<file path="config.mk">
export PLATFORM = asap7
export DESIGN_NAME = spi_master_flat
export DESIGN_NICKNAME = d
export VERILOG_FILES = /design/src/rtl/spi_master_if.sv /design/src/rtl/spi_master.sv /design/src/flat_wrapper.sv
export SDC_FILE = /design/constraint.sdc
export NUM_CORES = 1
export LEC_CHECK = 0
export ABC_AREA = 1
export BUFFER_PORTS_ARGS = -buffer_cell BUFx2_ASAP7_75t_R
export CAP_MARGIN = 10
export CORE_ASPECT_RATIO = 0.5
export CORE_UTILIZATION = 45
export CORNER = TC
export CTS_CLUSTER_SIZE = 28
export DETAILED_ROUTE_END_ITERATION = 16
export HOLD_SLACK_MARGIN = 3.0
export PLACE_DENSITY_LB_ADDON = 0.12
export SLEW_MARGIN = 20
export SYNTH_ARGS = -nofsm -noshare
export SYNTH_HDL_FRONTEND = slang
export SYNTH_SLANG_ARGS = --single-unit
</file>
<file path="constraint.sdc">
# times in ps, capacitances in fF
create_clock -name clkIn -period 847 [get_ports clkIn]
set_input_delay 127.05 -clock clkIn [delete_from_list [all_inputs] [get_ports clkIn]]
set_output_delay 127.05 -clock clkIn [all_outputs]
set_load 1 [all_outputs]
</file>
<file path="src/rtl/spi_master_if.sv">
//==============================================================================
// Module      : spi_master_if
// Description : Control, data and serial-pin bundle between an SPI master and its user.
// Revision    : 1.0 - initial release
//==============================================================================
`default_nettype none

interface spi_master_if #(
   parameter int N = 64
);
   logic         startIn;
   logic         abortIn;
   logic [N-1:0] dataIn;
   logic [N-1:0] dataOut;
   logic         doneOut;
   logic         busyOut;
   logic         ssOut;
   logic         sckOut;
   logic         mosiOut;
   logic         misoIn;

   modport master (
      input  startIn, abortIn, dataIn, misoIn,
      output dataOut, doneOut, busyOut, ssOut, sckOut, mosiOut
   );

   modport slave (
      output startIn, abortIn, dataIn, misoIn,
      input  dataOut, doneOut, busyOut, ssOut, sckOut, mosiOut
   );
endinterface

`default_nettype wire

</file>
<file path="src/rtl/spi_master.sv">
//==============================================================================
// Module      : spi_master
// Description : SPI mode-0 master, MSB first, one packet of PACKET_SIZE bytes per start.
// Revision    : 1.0 - initial release
//==============================================================================
`default_nettype none

module spi_master #(
   parameter int PACKET_SIZE = 8,
   parameter int CLK_DIV     = 4
) (
   input  wire logic    clkIn,
   input  wire logic    nResetIn,
   spi_master_if.master bus
);

   localparam int             N        = PACKET_SIZE * 8;
   localparam int             BW       = $clog2(N);
   localparam logic [7:0]     c_RELOAD = 8'(CLK_DIV - 1);
   localparam logic [BW-1:0]  c_LAST   = BW'(N - 1);

   typedef enum logic [2:0] {
      S_IDLE     = 3'd0,
      S_LEAD     = 3'd1,
      S_SHIFT_HI = 3'd2,
      S_SHIFT_LO = 3'd3,
      S_TRAIL    = 3'd4,
      S_GAP      = 3'd5
   } state_t;

   state_t        r_state, w_state;
   logic [7:0]    r_cnt,   w_cnt;
   logic [BW-1:0] r_bit,   w_bit;
   logic [N-1:0]  r_tx,    w_tx;
   logic [N-1:0]  r_rx,    w_rx;
   logic [N-1:0]  r_dout,  w_dout;
   logic          r_done,  w_done;
   logic          r_busy,  w_busy;
   logic          r_ss,    w_ss;
   logic          r_sck,   w_sck;
   logic          r_mosi,  w_mosi;

   logic w_tick;
   logic w_start;
   logic w_active;
   logic w_load;

   assign w_tick   = (r_cnt == 8'd0);
   assign w_start  = bus.startIn && !bus.abortIn;
   assign w_active = (r_state == S_LEAD) || (r_state == S_SHIFT_HI) ||
                     (r_state == S_SHIFT_LO) || (r_state == S_TRAIL);
   // A start is taken in IDLE or on the very edge GAP expires, so a held start
   // yields back-to-back packets with exactly CLK_DIV cycles of ss high.
   assign w_load   = w_start && ((r_state == S_IDLE) || ((r_state == S_GAP) && w_tick));

   always_comb begin
      w_state = r_state;
      w_cnt   = r_cnt;
      w_bit   = r_bit;
      w_tx    = r_tx;
      w_rx    = r_rx;
      w_dout  = r_dout;
      w_done  = 1'b0;
      w_busy  = r_busy;
      w_ss    = r_ss;
      w_sck   = r_sck;
      w_mosi  = r_mosi;

      if (w_active && bus.abortIn) begin
         w_ss    = 1'b1;
         w_sck   = 1'b0;
         w_mosi  = 1'b0;
         w_cnt   = c_RELOAD;
         w_state = S_GAP;
      end else if (w_active && !w_tick) begin
         w_cnt = r_cnt - 8'd1;
      end else begin
         case (r_state)
            S_LEAD: begin
               w_sck   = 1'b1;
               w_cnt   = c_RELOAD;
               w_state = S_SHIFT_HI;
            end
            S_SHIFT_HI: begin
               w_sck = 1'b0;
               w_cnt = c_RELOAD;
               w_rx  = {r_rx[N-2:0], bus.misoIn};
               w_tx  = {r_tx[N-2:0], 1'b0};
               if (r_bit == c_LAST) begin
                  w_mosi  = 1'b0;
                  w_state = S_TRAIL;
               end else begin
                  w_mosi  = r_tx[N-2];
                  w_bit   = r_bit + 1'b1;
                  w_state = S_SHIFT_LO;
               end
            end
            S_SHIFT_LO: begin
               w_sck   = 1'b1;
               w_cnt   = c_RELOAD;
               w_state = S_SHIFT_HI;
            end
            S_TRAIL: begin
               w_ss    = 1'b1;
               w_dout  = r_rx;
               w_done  = 1'b1;
               w_cnt   = c_RELOAD;
               w_state = S_GAP;
            end
            S_GAP: begin
               if (w_tick) begin
                  w_busy  = 1'b0;
                  w_state = S_IDLE;
               end else begin
                  w_cnt = r_cnt - 8'd1;
               end
            end
            default: begin
               w_state = S_IDLE;
            end
         endcase
      end

      if (w_load) begin
         w_state = S_LEAD;
         w_cnt   = c_RELOAD;
         w_bit   = '0;
         w_tx    = bus.dataIn;
         w_ss    = 1'b0;
         w_busy  = 1'b1;
         w_mosi  = bus.dataIn[N-1];
      end
   end

   always_ff @(posedge clkIn) begin
      if (!nResetIn) begin
         r_state <= S_IDLE;
         r_cnt   <= 8'd0;
         r_bit   <= '0;
         r_tx    <= '0;
         r_rx    <= '0;
         r_dout  <= '0;
         r_done  <= 1'b0;
         r_busy  <= 1'b0;
         r_ss    <= 1'b1;
         r_sck   <= 1'b0;
         r_mosi  <= 1'b0;
      end else begin
         r_state <= w_state;
         r_cnt   <= w_cnt;
         r_bit   <= w_bit;
         r_tx    <= w_tx;
         r_rx    <= w_rx;
         r_dout  <= w_dout;
         r_done  <= w_done;
         r_busy  <= w_busy;
         r_ss    <= w_ss;
         r_sck   <= w_sck;
         r_mosi  <= w_mosi;
      end
   end

   assign bus.dataOut = r_dout;
   assign bus.doneOut = r_done;
   assign bus.busyOut = r_busy;
   assign bus.ssOut   = r_ss;
   assign bus.sckOut  = r_sck;
   assign bus.mosiOut = r_mosi;

endmodule

`default_nettype wire
</file>
<file path="src/flat_wrapper.sv">
// flat-port wrapper written by rule: the top's interface ports become plain ports
module spi_master_flat 
#(
   parameter int PACKET_SIZE = 8,
   parameter int CLK_DIV     = 4
)
  (clkIn, nResetIn, bus_startIn, bus_abortIn, bus_dataIn, bus_misoIn, bus_dataOut, bus_doneOut, bus_busyOut, bus_ssOut, bus_sckOut, bus_mosiOut);
  spi_master_if bus_i ();
  input  wire logic clkIn;
  input  wire logic nResetIn;
  input wire logic [$bits(bus_i.startIn)-1:0] bus_startIn;
  input wire logic [$bits(bus_i.abortIn)-1:0] bus_abortIn;
  input wire logic [$bits(bus_i.dataIn)-1:0] bus_dataIn;
  input wire logic [$bits(bus_i.misoIn)-1:0] bus_misoIn;
  output wire logic [$bits(bus_i.dataOut)-1:0] bus_dataOut;
  output wire logic [$bits(bus_i.doneOut)-1:0] bus_doneOut;
  output wire logic [$bits(bus_i.busyOut)-1:0] bus_busyOut;
  output wire logic [$bits(bus_i.ssOut)-1:0] bus_ssOut;
  output wire logic [$bits(bus_i.sckOut)-1:0] bus_sckOut;
  output wire logic [$bits(bus_i.mosiOut)-1:0] bus_mosiOut;
  assign bus_i.startIn = bus_startIn;
  assign bus_i.abortIn = bus_abortIn;
  assign bus_i.dataIn = bus_dataIn;
  assign bus_i.misoIn = bus_misoIn;
  assign bus_dataOut = bus_i.dataOut;
  assign bus_doneOut = bus_i.doneOut;
  assign bus_busyOut = bus_i.busyOut;
  assign bus_ssOut = bus_i.ssOut;
  assign bus_sckOut = bus_i.sckOut;
  assign bus_mosiOut = bus_i.mosiOut;
  spi_master #(.PACKET_SIZE(PACKET_SIZE), .CLK_DIV(CLK_DIV)) u_core (.clkIn(clkIn), .nResetIn(nResetIn), .bus(bus_i));
endmodule
</file>
After elaboration in Yosys (flattened, before gate mapping):

Index checks and enable logic that the tools add are counted.

* register bits: 213
* input bits: 69
* output and inout bits: 69
* word-level logic and storage cells: 106

* $add $sub $neg: 2
* equality and inequality tests: 15
* mux-type cells: 31
* bitwise gates (word level): 4
* reduce and logical (&&, ||, !) cells: 40

Operators by type and width (number)
* $mux W63: 4
* $mux W1: 16
* $mux W8: 2
* $pmux W8 S2: 1
* $reduce_and A2 Y1: 8
* $mux W3: 4
* $pmux W3 S4: 1
* $reduce_and A3 Y1: 3
* $reduce_bool A3 Y1: 3
* $logic_not A8 Y1: 1
* $ne A2 B1 Y1 const B: 4
* $reduce_and A4 Y1: 2
* $reduce_bool A2 Y1: 4
* $sub A8 B1 Y8 const B: 1
* $add A6 B1 Y6 const B: 1
* $eq A3 B2 Y1 const B: 2
* $eq A3 B3 Y1 const B: 2
* $eq A6 B6 Y1 const B: 1
* $reduce_or A2 Y1: 3
* $reduce_or A3 Y1: 2
* $logic_and A1 B1 Y1: 5
* $ne A5 B5 Y1 const B: 1
* $reduce_bool A5 Y1: 1
* $logic_or A1 B1 Y1: 4
* other kinds (11): 16

Longest topological paths before layout:

Gate-level depths: netlist of the first run.

* depth in word-level cells: 8
* depth in mapped cells: 10
* gate-level depth less buffers: 9

Least setup slack after synthesis of the first run:

Ideal clock, no wire load.

* path kind: input port to flip-flop
* start: input port bus_abortIn
* end: register u_core.r_state[0]
* setup time: 21.0 ps
* arrival: 322.4 ps
* required time: 826.0 ps
* path slack: 503.7 ps
* cell stages on the path: 8
* path buffers: 2
* path through: INVx1 -> AND2x2 -> INVx1 -> AOI21x1 -> BUFx3 -> BUFx2 -> NOR2x1 -> AOI21x1

* word-level cells in the longest chain between the ends: 5
* elaborated cells between the ends (all ways): 9
* those cells by class: eq/ne: 2; mux: 2; reduce/logical: 5

RTL lines
* start: declaration: RTL line flat_wrapper.sv:12 `input wire logic [$bits(bus_i.abortIn)-1:0] bus_abortIn;`
* $logic_not A1 Y1: RTL line spi_master.sv:49 `assign w_start = bus.startIn && !bus.abortIn;`
* $logic_and A1 B1 Y1: RTL line spi_master.sv:49
* $logic_and A1 B1 Y1: RTL line spi_master.sv:54 `assign w_load = w_start && ((r_state == S_IDLE) || ((r_state == S_GAP) && w_tick));`
* $ne A4 B2 Y1 (no line) / $ne A3 B1 Y1 (equally long branches)
* $reduce_and A2 Y1 (no line)
* end signal: assignment: RTL line spi_master.sv:149 `r_state <= w_state;`
* end: declaration: RTL line spi_master.sv:31 `state_t r_state, w_state;`

Several ways; a longest one is shown, not always the timed one.
A chain may end at the register's enable or synchronous reset.

Worst setup path after layout of the first run:

* start: register u_core.r_state[2]
* end: register u_core.r_tx[12]

* word-level cells in the longest chain between the ends: 7
* elaborated cells between the ends (all ways): 19
* those cells by class: eq/ne: 7; mux: 1; reduce/logical: 11

RTL lines
* $eq A3 B1 Y1 / $eq A3 B2 Y1 (equally long branches): RTL line spi_master.sv:50, spi_master.sv:78
* $logic_or A1 B1 Y1 (2 in a row): RTL line spi_master.sv:50 `assign w_active = (r_state == S_LEAD) || (r_state == S_SHIFT_HI) ||`
* $logic_or A1 B1 Y1: RTL line spi_master.sv:51 `(r_state == S_SHIFT_LO) || (r_state == S_TRAIL);`
* $logic_and A1 B1 Y1 (on tied branches): RTL line spi_master.sv:69, spi_master.sv:75
* $ne A2 B1 Y1 (no line)
* $reduce_and A3 Y1 (no line)
* end signal: assignment: RTL line spi_master.sv:152 `r_tx <= w_tx;`
* end: declaration: RTL line spi_master.sv:34 `logic [N-1:0] r_tx, w_tx;`

Several ways; a longest one is shown, not always the timed one.

==> results of run 1 <==
[area by class of cell]
type                    instances  area, µm²
fillers                      1722        164
multi-input cells             670       72.1
flip-flops and latches        213       62.1
repair buffers                153       12.2
inverters                     183       8.08
clock buffers                  19       4.71
well taps                     118       3.44
clock inverters                 2      0.452
[logic make-up (layout without fill, tap and decap cells)]
kind of cell           Yosys count  in the layout
AO/OA/AOI/OAI                  354            354
flip-flops                     213            213
XOR/XNOR                         5              5
buffers and inverters          270            357
AND/OR/NAND/NOR                311            311
[how the worst max path moves through the flow]
stage,end,slack (ps),depth (start not counted),from
5_1_grt,u_core.r_tx[22],277,10,u_core.r_state[2]
6_report,u_core.r_tx[12],294,10,u_core.r_state[2]
4_1_cts,u_core.r_rx[37],274,8,u_core.r_state[0]
2_1_floorplan,u_core.r_state[0],504,8,bus_abortIn
3_5_place_dp,u_core.r_tx[10],239,8,bus_abortIn
3_3_place_gp,u_core.r_tx[11],251,8,bus_abortIn
[critical path: cells and delay by family, from the launching register on]
family          cells  cell delay, ps
flops               1              77
simple gates        4             164
compound gates      3              85
buf+inv             3             187
[sequential cells by signal, summed over array words and instances (netlist names), 3 cells and up]
| name | flops |
|---|---|
| u_core.r_state | 3 |
| u_core.r_tx | 63 |
| u_core.bus.dataOut | 64 |
| u_core.r_rx | 64 |
| u_core.r_cnt | 8 |
| u_core.r_bit | 6 |
[layout by cell type (no fill, tap or decap), types with 4 or more instances in the layout]
master,n
BUFx2,138
NOR3x1,4
NAND2x2,7
NAND2x1,59
INVx1,180
BUFx4f,4
OAI21x1,75
BUFx3,11
DFFHQNx1,213
AOI21x1,135
NAND3x1,4
AOI211x1,65
OA21x2,6
NOR2x1,91
BUFx16f,12
AO21x1,70
AND2x2,13
AND3x1,129
[power groups by stage]
stage | registers [µW] | clock network (µW) | logic (µW)
after global placement | 543 | 0 | 502
after floorplan | 534 | 0 | 451
after detailed placement | 543 | 0 | 507
after CTS | 532 | 228 | 509
final | 530 | 225 | 509
after global routing | 536 | 237 | 540
[routing by layer]
layer	up-vias	track usage [%]
M7	-	0
M6	0	0
M5	0	1.60
M4	113	2.28
M3	362	17.1
M2	5153	17.8
M1	3919	-
[stage by stage]
| step | instance area, µm² | hold slack, ps |
|---|---|---|
| final | 163 | 50.8 |
| after global routing | 163 | 52.0 |
| after global placement | 157 | 54.8 |
| after floorplan | 150 | 53.7 |
| after CTS | 162 | 51.5 |
| after detailed placement | 157 | 55.5 |
==> results.yml, run 1 <==
timing:
  setup_slack_ps: 294
  slew_headroom_pct: 28.2
  tightest_slew_ps: 230
  max_freq_mhz: 1810
  period_minus_slack_ps: 553
  setup_violations: 0
  fin_crit_sh_pct: 65.3
  slew_violations: 0
  tns_ps: 0
  hold_viol: 0
  fin_skew_ps: 7.01
  rsz0062_at_grt: "no"
setup_path:
  slowest_stage: "NAND2x2"
  crit_top_cell: "NAND2x2"
  r2r_slack_ps: 294
  reg2reg_depth: 10
  criticalPathCategory: "register to register"
  worstPathArrival_ps: 623
  cp-start-kind: "register"
  crit_fanout: 68
  crit_path_max_incr_delay_ps: 112
  r2r_end: "u_core.r_tx[12]"
  crit_required_ps: 917
  crit_path_end_kind: "register"
  worstReg2RegStart: "u_core.r_state[2]"
  path_cells: "INVx2 -> AO21x2 -> NAND2x2 -> OAI21x1 -> NAND2x2 -> BUFx3 -> NAND2x2 -> BUFx3 -> OAI21x1 -> NOR2x1"
placement:
  pre_cts_slack_ps: 239
  dp_hpwl_um: 1710
  portBuffers: 137
  gp_congestion: 0.541
  dp_cells: 1333
global_route:
  grt_pass1_wl_um: 4520
  grt_pass1_vias: 9701
  track_usage_pct: 8.02
  grt_overflow: 0
  grt_max_degree: 88
logic_synthesis:
  yosys.area_share.simple_pct: 18.9
  synth_xor_area_share_pct: 0.534
  synth_warnings: 1
  synth.area.top_cells: "DFFHQNx1 41%, AOI21x1 10%, AOI211x1 7.6%, AND3x1 7.5%, OAI21x1 5.8%"
  synth_common_cells: "213 x DFFHQNx1, 182 x INVx1, 135 x AOI21x1, 129 x AND3x1, 91 x NOR2x1"
  synth-seq-area-share_pct: 41.4
  netlist_area_um2: 150
  synth_ff_type: "DFFHQNx1"
  yosysMostFrequentCell: "DFFHQNx1"
  syn-num-nets: 1222
  synth-seq-cells: 213
  synth_cell_type_count: 27
  async_flop_share_pct: 0
  synth.top_cell.area_share_pct: 41.4
  syn-mean-instance-area_um2: 0.130
  syn-instance-count: 1153
  synth_compound_area_share_pct: 28.7
  synth_fa_ha_area_share_pct: 0
  synth_comb_area_leader: "compound AO/OA/AOI/OAI gates"
  synth_top_area_cell: "DFFHQNx1"
drt:
  wl_per_cell_um: 2.00
  wirelength_um: 2720
  dr.pass1.iters: 3
  vias: 9547
  drt-initial-drc-count: 262
  top_layer_used: "M5"
  drc: 0
  routed_via_density: 7.03
  wl_m2_um: 1090
  ant_nets: 0
  wl_m3_um: 1370
  dr_wl_m4_um: 176
worst_hold_path:
  hold_start: "u_core.r_rx[59]"
  holdPathStages: 1
  min_path_type: "register to register"
  whs_endpoint: "u_core.r_rx[60]"
floorplanning:
  chipWidth_um: 27.8
  num_io_pins: 138
  die-area_um2: 415
  start_util_pct: 45.9
  core_area_um2: 327
  fp-row-count: 47
  dieHeight_um: 14.9
clocking:
  cts_max_level: 1
  root_buffer: "BUFx8"
  clock_path_buffers: 3
  cts_sinks: 213
  post_cts_resized: 0
  clkTransAtPathRegs_ps: 19
  tritoncts.num_buffers: 13
  insertion_delay_ps: 81
  hold_buffers: 0
  post-cts-setup-buffers: 0
  cts_tree: "done"
power:
  power.internal_uw: 781
  p_sw_uw: 483
  power_uw: 1260
  p_leak_uw: 0.140
  p_per_area_mw_per_mm2: 7750
  comb_power_share_pct: 40.2
  pwr-share-seq_pct: 41.9
  vdd_drop_max_v: 0.00268
  clkPwrFrac_pct: 17.8
  p_sw_share_pct: 38.2
final_layout:
  final_cells: 1358
  drive_above_1_share_pct: 16.9
  fin_util_pct: 49.9
  syn2layout_area_growth_pct: 8.73
  nets: 1303
  diodes: 0
run_status:
  status: "finished clean"
flow_run:
  cap_violations: 0
Power figures use the tool's default switching activity.
==> run 2: changes to the inputs <==
==> constraint.sdc (replaced) <==
# times in ps, capacitances in fF
create_clock -name clkIn -period 477 [get_ports clkIn]
set_input_delay 71.55 -clock clkIn [delete_from_list [all_inputs] [get_ports clkIn]]
set_output_delay 71.55 -clock clkIn [all_outputs]
set_load 1 [all_outputs]
==> results.yml, run 2 (same netlist as run 1, synthesis figures left out) <==
run_status:
  status: "finished clean"
placement:
  dpl-instance-area_um2: 158
  gp_congestion: 0.537
  portBuffers: 137
  dp_hpwl_um: 1710
setup_path:
  path_depth: 9
  cp-start-kind: "register"
  critPathBufInv: 2
  slowest_stage: "DFFHQNx1"
  crit_path_end_kind: "register"
  crit_fanout: 79
  criticalPathCategory: "register to register"
  reg2reg_depth: 9
  crit_path_max_incr_delay_ps: 75
  critPathCapture: "u_core.r_tx[43]"
  r2r_end: "u_core.r_tx[43]"
  crit_required_ps: 543
  cpLargestDelayFamily: "simple AND/OR/NAND/NOR gates"
  critPathLaunch: "u_core.r_state[2]"
  path_cells: "INVx2 -> AO21x2 -> NAND2x2 -> OAI21x1 -> AND2x2 -> BUFx6f -> NAND2x1 -> AOI21x1 -> NOR2x1"
  worstReg2RegStart: "u_core.r_state[2]"
  worstPathArrival_ps: 440
  r2r_slack_ps: 103
power:
  vdd_drop_max_v: 0.00596
  power_uw: 2200
  p_per_area_mw_per_mm2: 13600
  p_leak_uw: 0.137
drt:
  wl_per_cell_um: 1.99
  wirelength_um: 2700
  routed_via_density: 7.05
  vias: 9562
  drt-initial-drc-count: 175
  ant_nets: 0
  drc: 0
  dr.pass1.iters: 2
final_layout:
  mostFrequentLayoutCell: "DFFHQNx1"
  mostFrequentLayoutCells: "213 x DFFHQNx1, 180 x INVx1, 140 x BUFx2"
  nFillCells: 1724
  nets: 1303
  drive_above_1_share_pct: 16.8
  syn2layout_area_growth_pct: 8.11
  stdcell_area_um2: 162
  fin_util_pct: 49.6
  diodes: 0
floorplanning:
  dieHeight_um: 14.9
  fp-row-count: 47
  core_area_um2: 327
  num_io_pins: 138
  start_util_pct: 45.9
  die-area_um2: 415
  chipWidth_um: 27.8
timing:
  tightest_slew_ps: 204
  rsz0062_at_grt: "no"
  period_minus_slack_ps: 374
  setup_violations: 0
  slew_violations: 0
  hold_viol: 0
  max_freq_mhz: 2680
  fin_skew_ps: 6.38
  slew_headroom_pct: 36.3
  tns_ps: 0
  fin_crit_sh_pct: 78.4
flow_run:
  cap_violations: 0
global_route:
  grt_pass1_wl_um: 4530
  grt_overflow: 0
  grt_pass1_vias: 9701
  track_usage_pct: 7.99
  grt_max_degree: 80
clocking:
  post-cts-setup-buffers: 0
  tritoncts.num_buffers: 13
  root_buffer: "BUFx8"
  clock_path_buffers: 3
  cts_sinks: 213
  insertion_delay_ps: 80
  cts_tree: "done"
  hold_buffers: 0
  post_cts_resized: 0
  clkTransAtPathRegs_ps: 18
  cts_max_level: 1
worst_hold_path:
  min_path_type: "input port to register"
  hold_start: "bus_misoIn"
run 2: cell count changes in the layout (fill, tap and decap cells not counted), moves of 2 or more:
cell / delta
BUFx4f: -3
BUFx3: -3
BUFx2: +2
BUFx6f: +7
BUFx16f: -2
run 2: layout make-up:
type                    instances  area, µm²  share of cell area [%]
clock inverters                 2      0.481                   0.297
flip-flops and latches        213       62.1                    38.3
inverters                     183       8.08                    4.98
repair buffers                153       11.9                    7.34
multi-input cells             670       72.1                    44.5
well taps                     118       3.44                    2.12
clock buffers                  17       4.07                    2.51
run 2: worst min-delay path by stage:
stage	end	slack, ps	cells past startpoint
5_1_grt	u_core.r_rx[0]	10	2
3_3_place_gp	u_core.r_rx[10]	55	1
6_report	u_core.r_rx[0]	14	2
3_5_place_dp	u_core.r_rx[24]	55	1
2_1_floorplan	u_core.r_rx[10]	54	1
4_1_cts	u_core.bus.mosiOut	11	3
run 2: worst register-to-register path: cells and delay by family (launching register included):
family	cells	stage delay (ps)
flops	1	75
compound gates	3	82
buf+inv	2	65
simple gates	4	139
run 2: where the power goes:
part           internal (µW)  switching [µW]
logic                    345             545
clock network            181             184
registers                824             118
total                   1350             848
run 2: per-stage QoR:
step / hold slack, ps / worst slack, ps / std cells
2_1_floorplan: 53.7 / 174 / 1153
3_3_place_gp: 54.8 / 119 / 1337
3_5_place_dp: 55.3 / 113 / 1337
4_1_cts: 11.1 / 113 / 1356
5_1_grt: 10.2 / 91.8 / 1356
6_report: 13.9 / 103 / 1356
run 2: routing by layer:
metal	wire length (µm)	vias to the layer above	global-route usage, %
M7	0	-	0
M6	0	0	0
M5	104	0	1.85
M4	165	114	2.16
M3	1330	332	16.6
M2	1110	5199	18.2
M1	-	3917	-
